## src/rtl/tmr_pkg.sv

```systemverilog
// Shared types and constants for the triple-redundant counter supervisor.
package tmr_pkg;

  typedef enum logic [1:0] {
    ST_NORMAL   = 2'd0,
    ST_RESYNC   = 2'd1,
    ST_DEGRADED = 2'd2,
    ST_FAILSAFE = 2'd3
  } tmr_state_t;

  localparam int R1 = 0;
  localparam int R2 = 1;
  localparam int R3 = 2;

  localparam int DEFAULT_WIDTH = 8;
  // Wide enough for the largest allowed permanent-mask threshold (15).
  localparam int CONSEC_W = 4;

  function automatic logic [1:0] count_ones(input logic [2:0] v);
    return 2'(v[0]) + 2'(v[1]) + 2'(v[2]);
  endfunction

endpackage

```

## src/rtl/tmr_vote_mask.sv

```systemverilog
// Combinational majority vote over the unmasked replicas, with per-replica
// disagreement flags that are only meaningful when a majority exists.
module tmr_vote_mask
  import tmr_pkg::*;
#(
  parameter int WIDTH = DEFAULT_WIDTH
) (
  input  logic [WIDTH-1:0] q_1,
  input  logic [WIDTH-1:0] q_2,
  input  logic [WIDTH-1:0] q_3,
  input  logic [2:0]       mask,
  output logic [WIDTH-1:0] vote,
  output logic             no_majority,
  output logic [2:0]       mis
);

  logic [WIDTH-1:0] q [3];
  logic             eq_12, eq_13, eq_23;

  assign q[R1] = q_1;
  assign q[R2] = q_2;
  assign q[R3] = q_3;

  // A pair only counts if neither member is masked, so a single masked
  // replica forces the remaining two to agree.
  assign eq_12 = !mask[R1] && !mask[R2] && (q_1 == q_2);
  assign eq_13 = !mask[R1] && !mask[R3] && (q_1 == q_3);
  assign eq_23 = !mask[R2] && !mask[R3] && (q_2 == q_3);

  always_comb begin
    vote        = '0;
    no_majority = 1'b1;
    if (eq_12 || eq_13) begin
      vote        = q_1;
      no_majority = 1'b0;
    end else if (eq_23) begin
      vote        = q_2;
      no_majority = 1'b0;
    end
  end

  always_comb begin
    mis = '0;
    for (int i = 0; i < 3; i++) begin
      mis[i] = !mask[i] && !no_majority && (q[i] != vote);
    end
  end

endmodule

```

## src/rtl/tmr_fault_manager.sv

```systemverilog
// Supervisor for a triple-redundant counter cluster: votes, gates the shared
// enable, sequences resync, masks persistent failures and holds on no majority.
module tmr_fault_manager
  import tmr_pkg::*;
#(
  parameter int WIDTH       = DEFAULT_WIDTH,
  parameter int PERM_THRESH = 4,
  parameter int CNT_W       = 8
) (
  input  logic             clk,
  input  logic             rst,
  input  logic             enable_in,
  input  logic [WIDTH-1:0] q_1,
  input  logic [WIDTH-1:0] q_2,
  input  logic [WIDTH-1:0] q_3,
  output logic             cnt_enable,
  output logic [2:0]       resync,
  output logic [WIDTH-1:0] voted_q,
  output logic [2:0]       mask,
  output logic [1:0]       state,
  output logic [CNT_W-1:0] err_count,
  output logic             irq,
  input  logic             irq_ack,
  input  logic             clear
);

  tmr_state_t          st;
  logic [WIDTH-1:0]    vote;
  logic [WIDTH-1:0]    held;
  logic                no_majority;
  logic [2:0]          mis;
  logic [2:0]          thresh_hit;
  logic [2:0]          new_mask;
  logic [CONSEC_W-1:0] consec [3];

  tmr_vote_mask #(.WIDTH(WIDTH)) u_vote (
    .q_1         (q_1),
    .q_2         (q_2),
    .q_3         (q_3),
    .mask        (mask),
    .vote        (vote),
    .no_majority (no_majority),
    .mis         (mis)
  );

  always_comb begin
    thresh_hit = '0;
    for (int i = 0; i < 3; i++) begin
      thresh_hit[i] = !mask[i] && (consec[i] >= CONSEC_W'(PERM_THRESH));
    end
  end

  assign new_mask   = mask | thresh_hit;
  assign state      = st;
  assign voted_q    = (st == ST_FAILSAFE || no_majority) ? held : vote;
  // Combinational so the replicas never advance on a disagreeing cycle.
  assign cnt_enable = enable_in && (st == ST_NORMAL || st == ST_DEGRADED) &&
                      !no_majority && (mis == 3'b000);

  always_ff @(posedge clk or posedge rst) begin
    if (rst) begin
      st        <= ST_NORMAL;
      mask      <= '0;
      resync    <= '0;
      irq       <= 1'b0;
      err_count <= '0;
      held      <= '0;
      for (int i = 0; i < 3; i++) consec[i] <= '0;
    end else begin
      if (!no_majority && st != ST_FAILSAFE) held <= vote;
      // Any set event below is assigned later and therefore beats the ack.
      if (irq_ack) irq <= 1'b0;

      if (clear) begin
        mask      <= '0;
        err_count <= '0;
        resync    <= 3'b111;
        st        <= ST_RESYNC;
        for (int i = 0; i < 3; i++) consec[i] <= '0;
      end else begin
        case (st)
          ST_NORMAL, ST_DEGRADED: begin
            resync <= '0;
            if (no_majority) begin
              st  <= ST_FAILSAFE;
              irq <= 1'b1;
            end else if (mis != 3'b000) begin
              resync <= mis;
              st     <= ST_RESYNC;
              if (err_count != '1) err_count <= err_count + CNT_W'(1);
              for (int i = 0; i < 3; i++) begin
                if (mis[i] && consec[i] != '1) consec[i] <= consec[i] + CONSEC_W'(1);
              end
            end else begin
              for (int i = 0; i < 3; i++) consec[i] <= '0;
            end
          end
          ST_RESYNC: begin
            resync <= '0;
            for (int i = 0; i < 3; i++) begin
              if (!mis[i]) consec[i] <= '0;
            end
            if (count_ones(new_mask) >= 2'd2) begin
              st  <= ST_FAILSAFE;
              irq <= 1'b1;
            end else if (new_mask != 3'b000) begin
              mask <= new_mask;
              st   <= ST_DEGRADED;
              irq  <= 1'b1;
            end else begin
              st <= ST_NORMAL;
            end
          end
          default: begin
            resync <= '0;
          end
        endcase
      end
    end
  end

endmodule

```

## config.mk

```make
export PLATFORM = asap7
export DESIGN_NAME = tmr_fault_manager
export DESIGN_NICKNAME = d
export VERILOG_FILES = /design/src/rtl/tmr_pkg.sv /design/src/rtl/tmr_vote_mask.sv /design/src/rtl/tmr_fault_manager.sv
export SDC_FILE = /design/constraint.sdc
export NUM_CORES = 1
export LEC_CHECK = 0
export BUFFER_PORTS_ARGS = -buffer_cell BUFx2_ASAP7_75t_R
export CAP_MARGIN = 0
export CORE_UTILIZATION = 29
export CORNER = BC
export DETAILED_ROUTE_END_ITERATION = 10
export GPL_TIMING_DRIVEN = 0
export PLACE_DENSITY_LB_ADDON = 0.08
export RECOVER_POWER = 25
export REMOVE_ABC_BUFFERS = 1
export SKIP_LAST_GASP = 1
export SLEW_MARGIN = 20
export SYNTH_ARGS = -nofsm -noshare
export SYNTH_HDL_FRONTEND = slang
export SYNTH_SLANG_ARGS = --single-unit
```

## constraint.sdc

```tcl
# times in ps, capacitances in fF
create_clock -name clk -period 400 [get_ports clk]
set_clock_uncertainty 20 [all_clocks]
set_input_delay 20 -clock clk [delete_from_list [all_inputs] [get_ports clk]]
set_output_delay 20 -clock clk [all_outputs]
set_load 2 [all_outputs]
```

=== Word-level counts from Yosys, hierarchy flattened ===
Index checks and enable logic that the tools add are counted.

* Bits in registers: 37
* Input bits: 29
* Output and inout bits: 26
* Logic and storage cells: 130

* Add/sub/neg operators: 6
* Magnitude comparators: 4
* Eq/ne operators: 24
* Muxes and demuxes: 40
* Bitwise logic cells: 1
* Reduce and logical (&&, ||, !) cells: 46

{| class="wikitable"
|+ Operator list
! operator !! number
|-
| 8-bit 2-to-1 mux || 8
|-
| 12-bit 2-to-1 mux || 3
|-
| 4-bit != test (second input constant) || 7
|-
| 8-bit == test || 3
|-
| 3-bit 2-to-1 mux || 8
|-
| 4-bit 2-to-1 mux || 6
|-
| 8-bit != test || 3
|-
| 12-bit case mux with 2 select lines || 1
|-
| 1-bit logical AND || 22
|-
| 4-bit AND reduction || 4
|-
| 4-bit by 1-bit adder with 4-bit output (second input constant) || 3
|-
| 4-bit by 3-bit greater-or-equal comparator with 1-bit output (second input constant) || 3
|-
| 3-bit != test (second input constant) || 4
|-
| 2-bit 2-to-1 mux || 5
|-
| 2-bit nonzero test || 5
|-
| 3-bit nonzero test || 3
|-
| 8-bit by 1-bit adder with 8-bit output (second input constant) || 1
|-
| 8-bit != test (second input constant) || 1
|-
| 1-bit 2-to-1 mux || 7
|-
| 2-bit != test (second input constant) || 3
|-
| 2-bit == test (second input constant) || 2
|-
| 1-bit logical NOT || 4
|-
| 2-bit case mux with 2 select lines || 1
|-
| 3-bit logical NOT || 1
|-
| other kinds (11) || 13
|}

=== Longest topological paths before layout ===
Gate-level depths: netlist of run 1.

* Word-level depth: 14
* Mapped depth: 12
* Gate-level depth less buffers: 10

=== By module ===
From an unflattened synthesis of run 1, not the netlist that was laid out.

* Cell total of the unflattened synthesis: 343
* Area, all modules: 43.988 um^2

{| class="wikitable"
|+ By module, submodules not included
! module !! times used !! cells an instance !! area each (um^2) !! sequential area each (um^2)
|-
| tmr_fault_manager || 1 || 206 || 29.073 || 14.026
|-
| tmr_vote_mask || 1 || 137 || 14.915 || 0.000
|}

=== Worst setup path after synthesis of run 1 ===
Ideal clock, no wire load.

* Kind: register -> register
* Start point: register mask[2]
* End point: register err_count[0]
* Setup time: 14.6 ps
* Data arrival time: 304.9 ps
* Required time: 365.4 ps
* Setup slack: 60.4 ps
* Stages on the path, launching flop included: 12
* Path buffers: 1
* Period minus slack after synthesis: 339.6 ps
* Path through: DFFASRHQNx1 > BUFx2 > NAND2x1 > OR4x1 > OR3x2 > AO211x2 > OA211x2 > OA31x2 > NOR2x2 > AOI221x1 > XNOR2x2 > AND2x2

* Word-level cells in the longest chain between the ends: 11
* Elaborated cells on any way between the ends: 24
* Classes of those cells: eq/ne: 4; mux: 4; reduce/logical: 16

{| class="wikitable"
|+ Ends and longest elaborated chain
! element !! line !! source
|-
| start, declared || tmr_fault_manager.sv:19 || <nowiki>output logic [2:0] mask,</nowiki>
|-
| start signal, assigned || tmr_fault_manager.sv:107 || <nowiki>mask <= new_mask;</nowiki>
|-
| 1-bit logical NOT * || tmr_vote_mask.sv:27, tmr_vote_mask.sv:28, tmr_vote_mask.sv:45 ||
|-
| parallel branches: the longest is 9 deep, another holds 8-bit 2-to-1 mux || n/a ||
|-
| 4-bit AND reduction (no line) * || n/a ||
|-
| end signal, assigned || tmr_fault_manager.sv:90 || <nowiki>if (err_count != '1) err_count <= err_count + CNT_W'(1);</nowiki>
|-
| end, declared || tmr_fault_manager.sv:21 || <nowiki>output logic [CNT_W-1:0] err_count,</nowiki>
|}

Every way passes the cells marked *.
A chain may end at the register's enable or synchronous reset.

=== Final worst setup path of run 1 ===
* Start point: register mask[2]
* End point: output cnt_enable

* Word-level cells in the longest chain between the ends: 10
* Elaborated cells on any way between the ends: 23
* Classes of those cells: eq/ne: 3; mux: 4; reduce/logical: 16

{| class="wikitable"
|+ Ends and longest elaborated chain
! element !! line !! source
|-
| 1-bit logical NOT * || tmr_vote_mask.sv:27, tmr_vote_mask.sv:28, tmr_vote_mask.sv:45 ||
|-
| parallel branches: the longest is 8 deep, another holds 8-bit 2-to-1 mux || n/a ||
|-
| 1-bit logical AND * || tmr_fault_manager.sv:58 || <nowiki>!no_majority && (mis == 3'b000);</nowiki>
|-
| end, declared || tmr_fault_manager.sv:16 || <nowiki>output logic cnt_enable,</nowiki>
|}

Marked as above.

==> impl_metrics.env, run 1 <==
export IMPL_status="finished, final reports clean"
export IMPL_finalCritPeriodShare_pct=96.5
export IMPL_period_needed_ps=386
export IMPL_reg2reg_to="err_count[0]"
export IMPL_p_per_area_nw_per_um2=5740
export IMPL_critPathLaunchType="flip-flop"
export IMPL_arrival_ps=346
export IMPL_clkSinkCount=37
export IMPL_r2r_start="mask[2]"
export IMPL_path_max_fanout=8
export IMPL_synth_area_um2=51.1
export IMPL_fp_dieArea_um2=233
export IMPL_synthCells=383
export IMPL_wl_per_cell_um=2.22
export IMPL_cp_required_ps=360
export IMPL_r2r_setup_slack_ps=25
export IMPL_die_y_um=15.3
export IMPL_vias=4173
export IMPL_pwr_share_clk_pct=26.7
export IMPL_synth_cell_types=49
export IMPL_grt_start_max_net_pins=38
export IMPL_p_sw_share_pct=37.0
export IMPL_rows=48
export IMPL_hold_viol_final=0
export IMPL_synth_warnings=1
export IMPL_cts_buffer_depth=2
export IMPL_first_global_vias=3922
export IMPL_dpl_hpwl_um=1030
export IMPL_grt_pass1_wl_um=2050
export IMPL_synth_top_cell_area_share_pct=27.5
export IMPL_worstSetupStartpoint="mask[2]"
export IMPL_p_leak_nw=35.3
export IMPL_gp_congestion=0.545
export IMPL_detail_route_vias_per_cell=7.00
export IMPL_drc=0
export IMPL_cts_root_buf="BUFx4"
export IMPL_ios=55
export IMPL_slew_limit_headroom_pct=71.2
export IMPL_finalSetupViolCount=0
export IMPL_ir_drop_uv=1490
export IMPL_ctsResizeCount=0
export IMPL_rr_worst_depth=11
export IMPL_drive_above_1_share_pct=42.4
export IMPL_netSwitchingPower_mw=0.131
export IMPL_h_tree_depth=2
export IMPL_yosysSeqAreaShare_pct=27.5
export IMPL_crit_type="reg2out"
export IMPL_fmax_ghz=2.59
export IMPL_routed_wl_um=1320
export IMPL_yosys_area_top_type="DFFASRHQNx1"
export IMPL_synthTopCellsByArea="DFFASRHQNx1 (27%), XNOR2x2 (4.7%), INVx1 (4.4%)"
export IMPL_numCtsBuffers=5
export IMPL_worstHoldPathCells=4
export IMPL_hold_ws_ps=5.15
export IMPL_gr_total_overflow=0
export IMPL_holdPathEnd="held[3]"
export IMPL_tritoncts="done"
export IMPL_io_buffers=54
export IMPL_area_delta_synth_final_pct=20.4
export IMPL_antennaDiodeCount=0
export IMPL_min_from="q_1[3]"
export IMPL_initial_core_util_pct=29.8
export IMPL_dr_pass1_iters=3
export IMPL_synth_seq_cells=37
export IMPL_power_frac_comb_pct=38.6
export IMPL_synth_most_common_cell="INVx1"
export IMPL_async_reset_ff_share_pct=100
export IMPL_grt_use_total_pct=7.00
export IMPL_layout_nets=528
export IMPL_ant_nets=0
export IMPL_clk_pin_slew_ps=18
export IMPL_pwr_share_seq_pct=34.6
export IMPL_synth_avg_cell_area_um2=0.133
export IMPL_slew_viol_final=0
export IMPL_die_w_um=15.3
export IMPL_power_mw=0.353
export IMPL_core_area_um2=171
export IMPL_clk_latency_ps=43
export IMPL_hold_path_class="in2reg"
export IMPL_cap_viol_max_count=0
export IMPL_internal_power_mw=0.222
export IMPL_worstSetupEndpointType="output pin"
export IMPL_grt_setup_unrepaired="no"
export IMPL_max_slew_worst_pin_slew_ps=92.1
export IMPL_first_iter_violations=115
export IMPL_synth_top_cells_by_count="INVx1 (51), DFFASRHQNx1 (37), AO21x1 (23)"
export IMPL_synth_ff_type="DFFASRHQNx1"
[per-layer routing]
metal  routed length (um)  vias up  track usage [%]
M7                      0        -                0
M6                      0        0                0
M5                     22        0             1.50
M4                     95       21             1.99
M3                    633      192             13.8
M2                    571     2369             16.7
M1                      -     1591                -
[placed cells by master (no fill, tap or decap), types with 4 or more instances in the layout]
master and n:
BUFx2 84, OR2x2 8, XNOR2x2 15, AOI22x1 11, OR3x1 18, AO221x1 5
AOI21x1 10, INVx1 51, TIEHIx1 37, DFFASRHQNx1 37, AO211x2 4, AO21x2 4
XOR2x2 7, BUFx4 5, OAI21x1 7, OA21x2 21, AND2x2 18, NAND2x1 11
AND4x1 7, OR4x1 11, OA31x2 10, AND3x1 18, OA211x2 15, AO21x1 23
AO22x1 10, NOR2x1 9, OAI22x1 5
[area by class of cell]
| cell class | count | area, um2 |
|---|---|---|
| Clock inverter | 1 | 0.0729 |
| Inverter | 51 | 2.23 |
| Sequential cell | 37 | 14.0 |
| Fill cell | 885 | 110 |
| Tap cell | 96 | 2.80 |
| Timing Repair Buffer | 89 | 6.75 |
| Multi-Input combinational cell | 278 | 33.3 |
| Tie cell | 37 | 1.62 |
| Clock buffer | 7 | 0.758 |
[repair_timing]
item / CTS / global route
endpoints found under the hold margin: 15 / 20
hold buffers: 23 / 4
setup buffers: 0 / 6
setup endpoints to repair: 0 / 1
[registers in the layout, indices dropped and copies added (netlist names)]
signal     flops
irq            1
consec        12
err_count      8
mask           3
state          2
held           8
resync         3
[power groups by stage]
stage                     clock, mW  sequential (mW)  combinational [mW]
after global placement            0            0.125               0.129
after CTS                    0.0976            0.123               0.136
after global routing          0.103            0.123               0.143
after detailed placement          0            0.125               0.129
after floorplan                   0            0.124              0.0897
final                        0.0943            0.122               0.136
[worst max-delay path, stage by stage (launching register included)]
cell         delay (ps)
DFFASRHQNx1          44
BUFx6f               16
NAND2x1               9
OR4x1                33
OR3x2                37
AO211x2              26
OA211x2              31
OA31x2               28
NOR2x2               18
AND2x2               20
AND3x1               18
BUFx2                15
[worst max path at each step]
stage | end
after floorplan | err_count[0]
after global placement | err_count[0]
after detailed placement | err_count[0]
after CTS | cnt_enable
after global routing | cnt_enable
final | cnt_enable
[cells by family (layout without fill, tap and decap cells)]
group                    Yosys count  in the layout  synth area share, %
other                              1             37               0.0856
AO/OA/AOI/OAI                    138            138                 35.3
flip-flops                        37             37                 27.5
buffers and inverters             67            148                 7.34
adder cells (fa/ha/maj)            1              1                0.257
AND/OR/NAND/NOR                  115            115                 22.0
XOR/XNOR                          24             24                 7.59
[metrics by stage]
| stage | TNS [ps] | std cells | cell area (um2) | util (%) | setup slack (ps) |
|---|---|---|---|---|---|
| 2_1_floorplan | 0 | 403 | 51.1 | - | 58.7 |
| 3_3_place_gp | -5.85 | 553 | 57.9 | 33.8 | -4.31 |
| 3_5_place_dp | -0.161 | 553 | 57.9 | 33.8 | -0.161 |
| 4_1_cts | 0 | 584 | 60.4 | 35.2 | 0.507 |
| 5_1_grt | 0 | 596 | 61.5 | 35.9 | 2.62 |
| 6_report | 0 | 596 | 61.5 | 35.9 | 14.0 |
No activity file was read; power rests on OpenSTA's default activity.
==> run 2: changes to the inputs <==
==> constraint.sdc (replaced) <==
# times in ps, capacitances in fF
create_clock -name clk -period 375 [get_ports clk]
set_clock_uncertainty 20 [all_clocks]
set_input_delay 18.75 -clock clk [delete_from_list [all_inputs] [get_ports clk]]
set_output_delay 18.75 -clock clk [all_outputs]
set_load 2 [all_outputs]
==> impl_metrics.env, run 2 (synthesized netlist as in run 1, its figures left out) <==
export IMPL_stdcell_area_um2=62.1
export IMPL_antennaDiodeCount=0
export IMPL_first_global_vias=3946
export IMPL_numCtsBuffers=5
export IMPL_drive_above_1_share_pct=43.4
export IMPL_crit_type="reg2reg"
export IMPL_vias=4237
export IMPL_grt_use_total_pct=7.20
export IMPL_drc=0
export IMPL_slew_limit_headroom_pct=73.6
export IMPL_ios=55
export IMPL_postPlaceCellArea_um2=57.9
export IMPL_initial_core_util_pct=29.8
export IMPL_dr_pass1_iters=3
export IMPL_routed_wl_um=1360
export IMPL_p_leak_nw=36.2
export IMPL_clk_latency_ps=43
export IMPL_power_mw=0.378
export IMPL_final_common_cell="BUFx2"
export IMPL_largest_reg_flops=12
export IMPL_fp_dieArea_um2=233
export IMPL_first_iter_violations=123
export IMPL_ant_nets=0
export IMPL_max_slew_worst_pin_slew_ps=84.5
export IMPL_setup_tns_ps=0
export IMPL_critPathLaunchType="flip-flop"
export IMPL_p_per_area_nw_per_um2=6080
export IMPL_io_buffers=54
export IMPL_dpl_hpwl_um=1030
export IMPL_pwr_share_clk_pct=26.5
export IMPL_layout_nets=537
export IMPL_finalSetupViolCount=0
export IMPL_cp_required_ps=384
export IMPL_cap_viol_max_count=0
export IMPL_die_y_um=15.3
export IMPL_grt_start_max_net_pins=38
export IMPL_final_cell_mix="BUFx2 (84), INVx1 (51), DFFASRHQNx1 (37), TIEHIx1 (37), AO21x1 (23)"
export IMPL_fmax_ghz=2.71
export IMPL_gp_congestion=0.545
export IMPL_clk_pin_slew_ps=18
export IMPL_power_frac_comb_pct=39.0
export IMPL_tritoncts="done"
export IMPL_hold_path_class="in2reg"
export IMPL_core_area_um2=171
export IMPL_ir_drop_uv=1590
export IMPL_rows=48
export IMPL_h_tree_depth=2
export IMPL_wl_per_cell_um=2.25
export IMPL_hold_ws_ps=3.52
export IMPL_cts_buffer_depth=2
export IMPL_worstSetupEndpointType="flip-flop"
export IMPL_slowest_stage="DFFASRHQNx1"
export IMPL_worstPathCellList="NAND2x1 > OR4x1 > OR3x2 > AO211x2 > OA211x2 > OA31x2 > NOR2x2 > BUFx3 > AOI221x1 > XNOR2x2 > AND2x2"
export IMPL_detail_route_vias_per_cell=7.00
export IMPL_reg_top3="consec (12), err_count (8), held (8)"
export IMPL_status="finished, final reports clean"
export IMPL_largest_register="consec"
export IMPL_hold_viol_final=0
export IMPL_finalCritPeriodShare_pct=98.6
export IMPL_area_delta_synth_final_pct=21.6
export IMPL_netSwitchingPower_mw=0.140
export IMPL_die_w_um=15.3
export IMPL_period_needed_ps=370
export IMPL_max_stage_delay_ps=54
export IMPL_clkSinkCount=37
export IMPL_gr_total_overflow=0
export IMPL_slew_viol_final=0
export IMPL_pwr_share_seq_pct=34.5
export IMPL_cts_root_buf="BUFx4"
export IMPL_path_max_fanout=8
export IMPL_p_sw_share_pct=37.0
export IMPL_arrival_ps=379
export IMPL_grt_pass1_wl_um=2090
export IMPL_internal_power_mw=0.238
run 2: through the flow:
stage	util, %	cells	setup slack, ps
floorplan	-	403	33.7
global placement	33.8	553	-28.1
detailed placement	33.8	553	-23.9
CTS	35.7	594	0.565
global route	36.2	605	-0.265
finish	36.2	605	5.32
run 2: power groups by stage:
| stage | clock network, mW | logic [mW] | registers, mW |
|---|---|---|---|
| floorplan | 0 | 0.0957 | 0.132 |
| global placement | 0 | 0.137 | 0.133 |
| detailed placement | 0 | 0.138 | 0.133 |
| CTS | 0.104 | 0.145 | 0.131 |
| global route | 0.110 | 0.155 | 0.131 |
| finish | 0.100 | 0.147 | 0.131 |
run 2: worst paths after layout:
check / slack, ps / endpoint / depth (start not counted) / from
worst max register to register: 5 / err_count[0] / 11 / mask[2]
worst max-delay path: 5 / err_count[0] / 11 / mask[2]
worst min register to register: 17 / held[6] / 1 / held[6]
min in group asynchronous: 7 / held[3] / 6 / rst
worst min-delay path: 4 / held[3] / 4 / q_1[3]
max in group asynchronous: 260 / consec[11] / 7 / rst
run 2: worst max-delay path: cells and delay by family, from the launching register on:
family / cells / cell delay [ps]
xor gates and xnor gates: 1 / 32
buffers and inverters: 1 / 16
DFF: 1 / 54
and+or+nand+nor: 5 / 104
AOI/OAI and AO/OA: 4 / 123
run 2: layout make-up:
class / instances / area [um2]
multi-input cells: 278 / 33.3
repair buffers: 98 / 7.36
fillers: 890 / 109
clock inverters: 1 / 0.0729
tie cells: 37 / 1.62
clock buffers: 7 / 0.758
inverters: 51 / 2.23
flip-flops and latches: 37 / 14.0
well taps: 96 / 2.80
run 2: timing repair:
item | in CTS | in global routing
setup buffers | 10 | 5
gates resized for setup | 0 | 0
hold buffers | 23 | 4
endpoints found under the setup margin | 6 | 1
pin swaps | 1 | 2
endpoints found under the hold margin | 15 | 20
run 2: per-layer routing:
layer  part of all wire, %  wire length, um  vias up  GRT usage, %
M2                      44              596     2397          17.5
M1                       -                -     1610             -
M7                       0                0        -             0
M6                       0                0        0             0
M5                     1.6               22        0          1.50
M4                     7.3               99       22          1.99
M3                      47              640      208          14.0
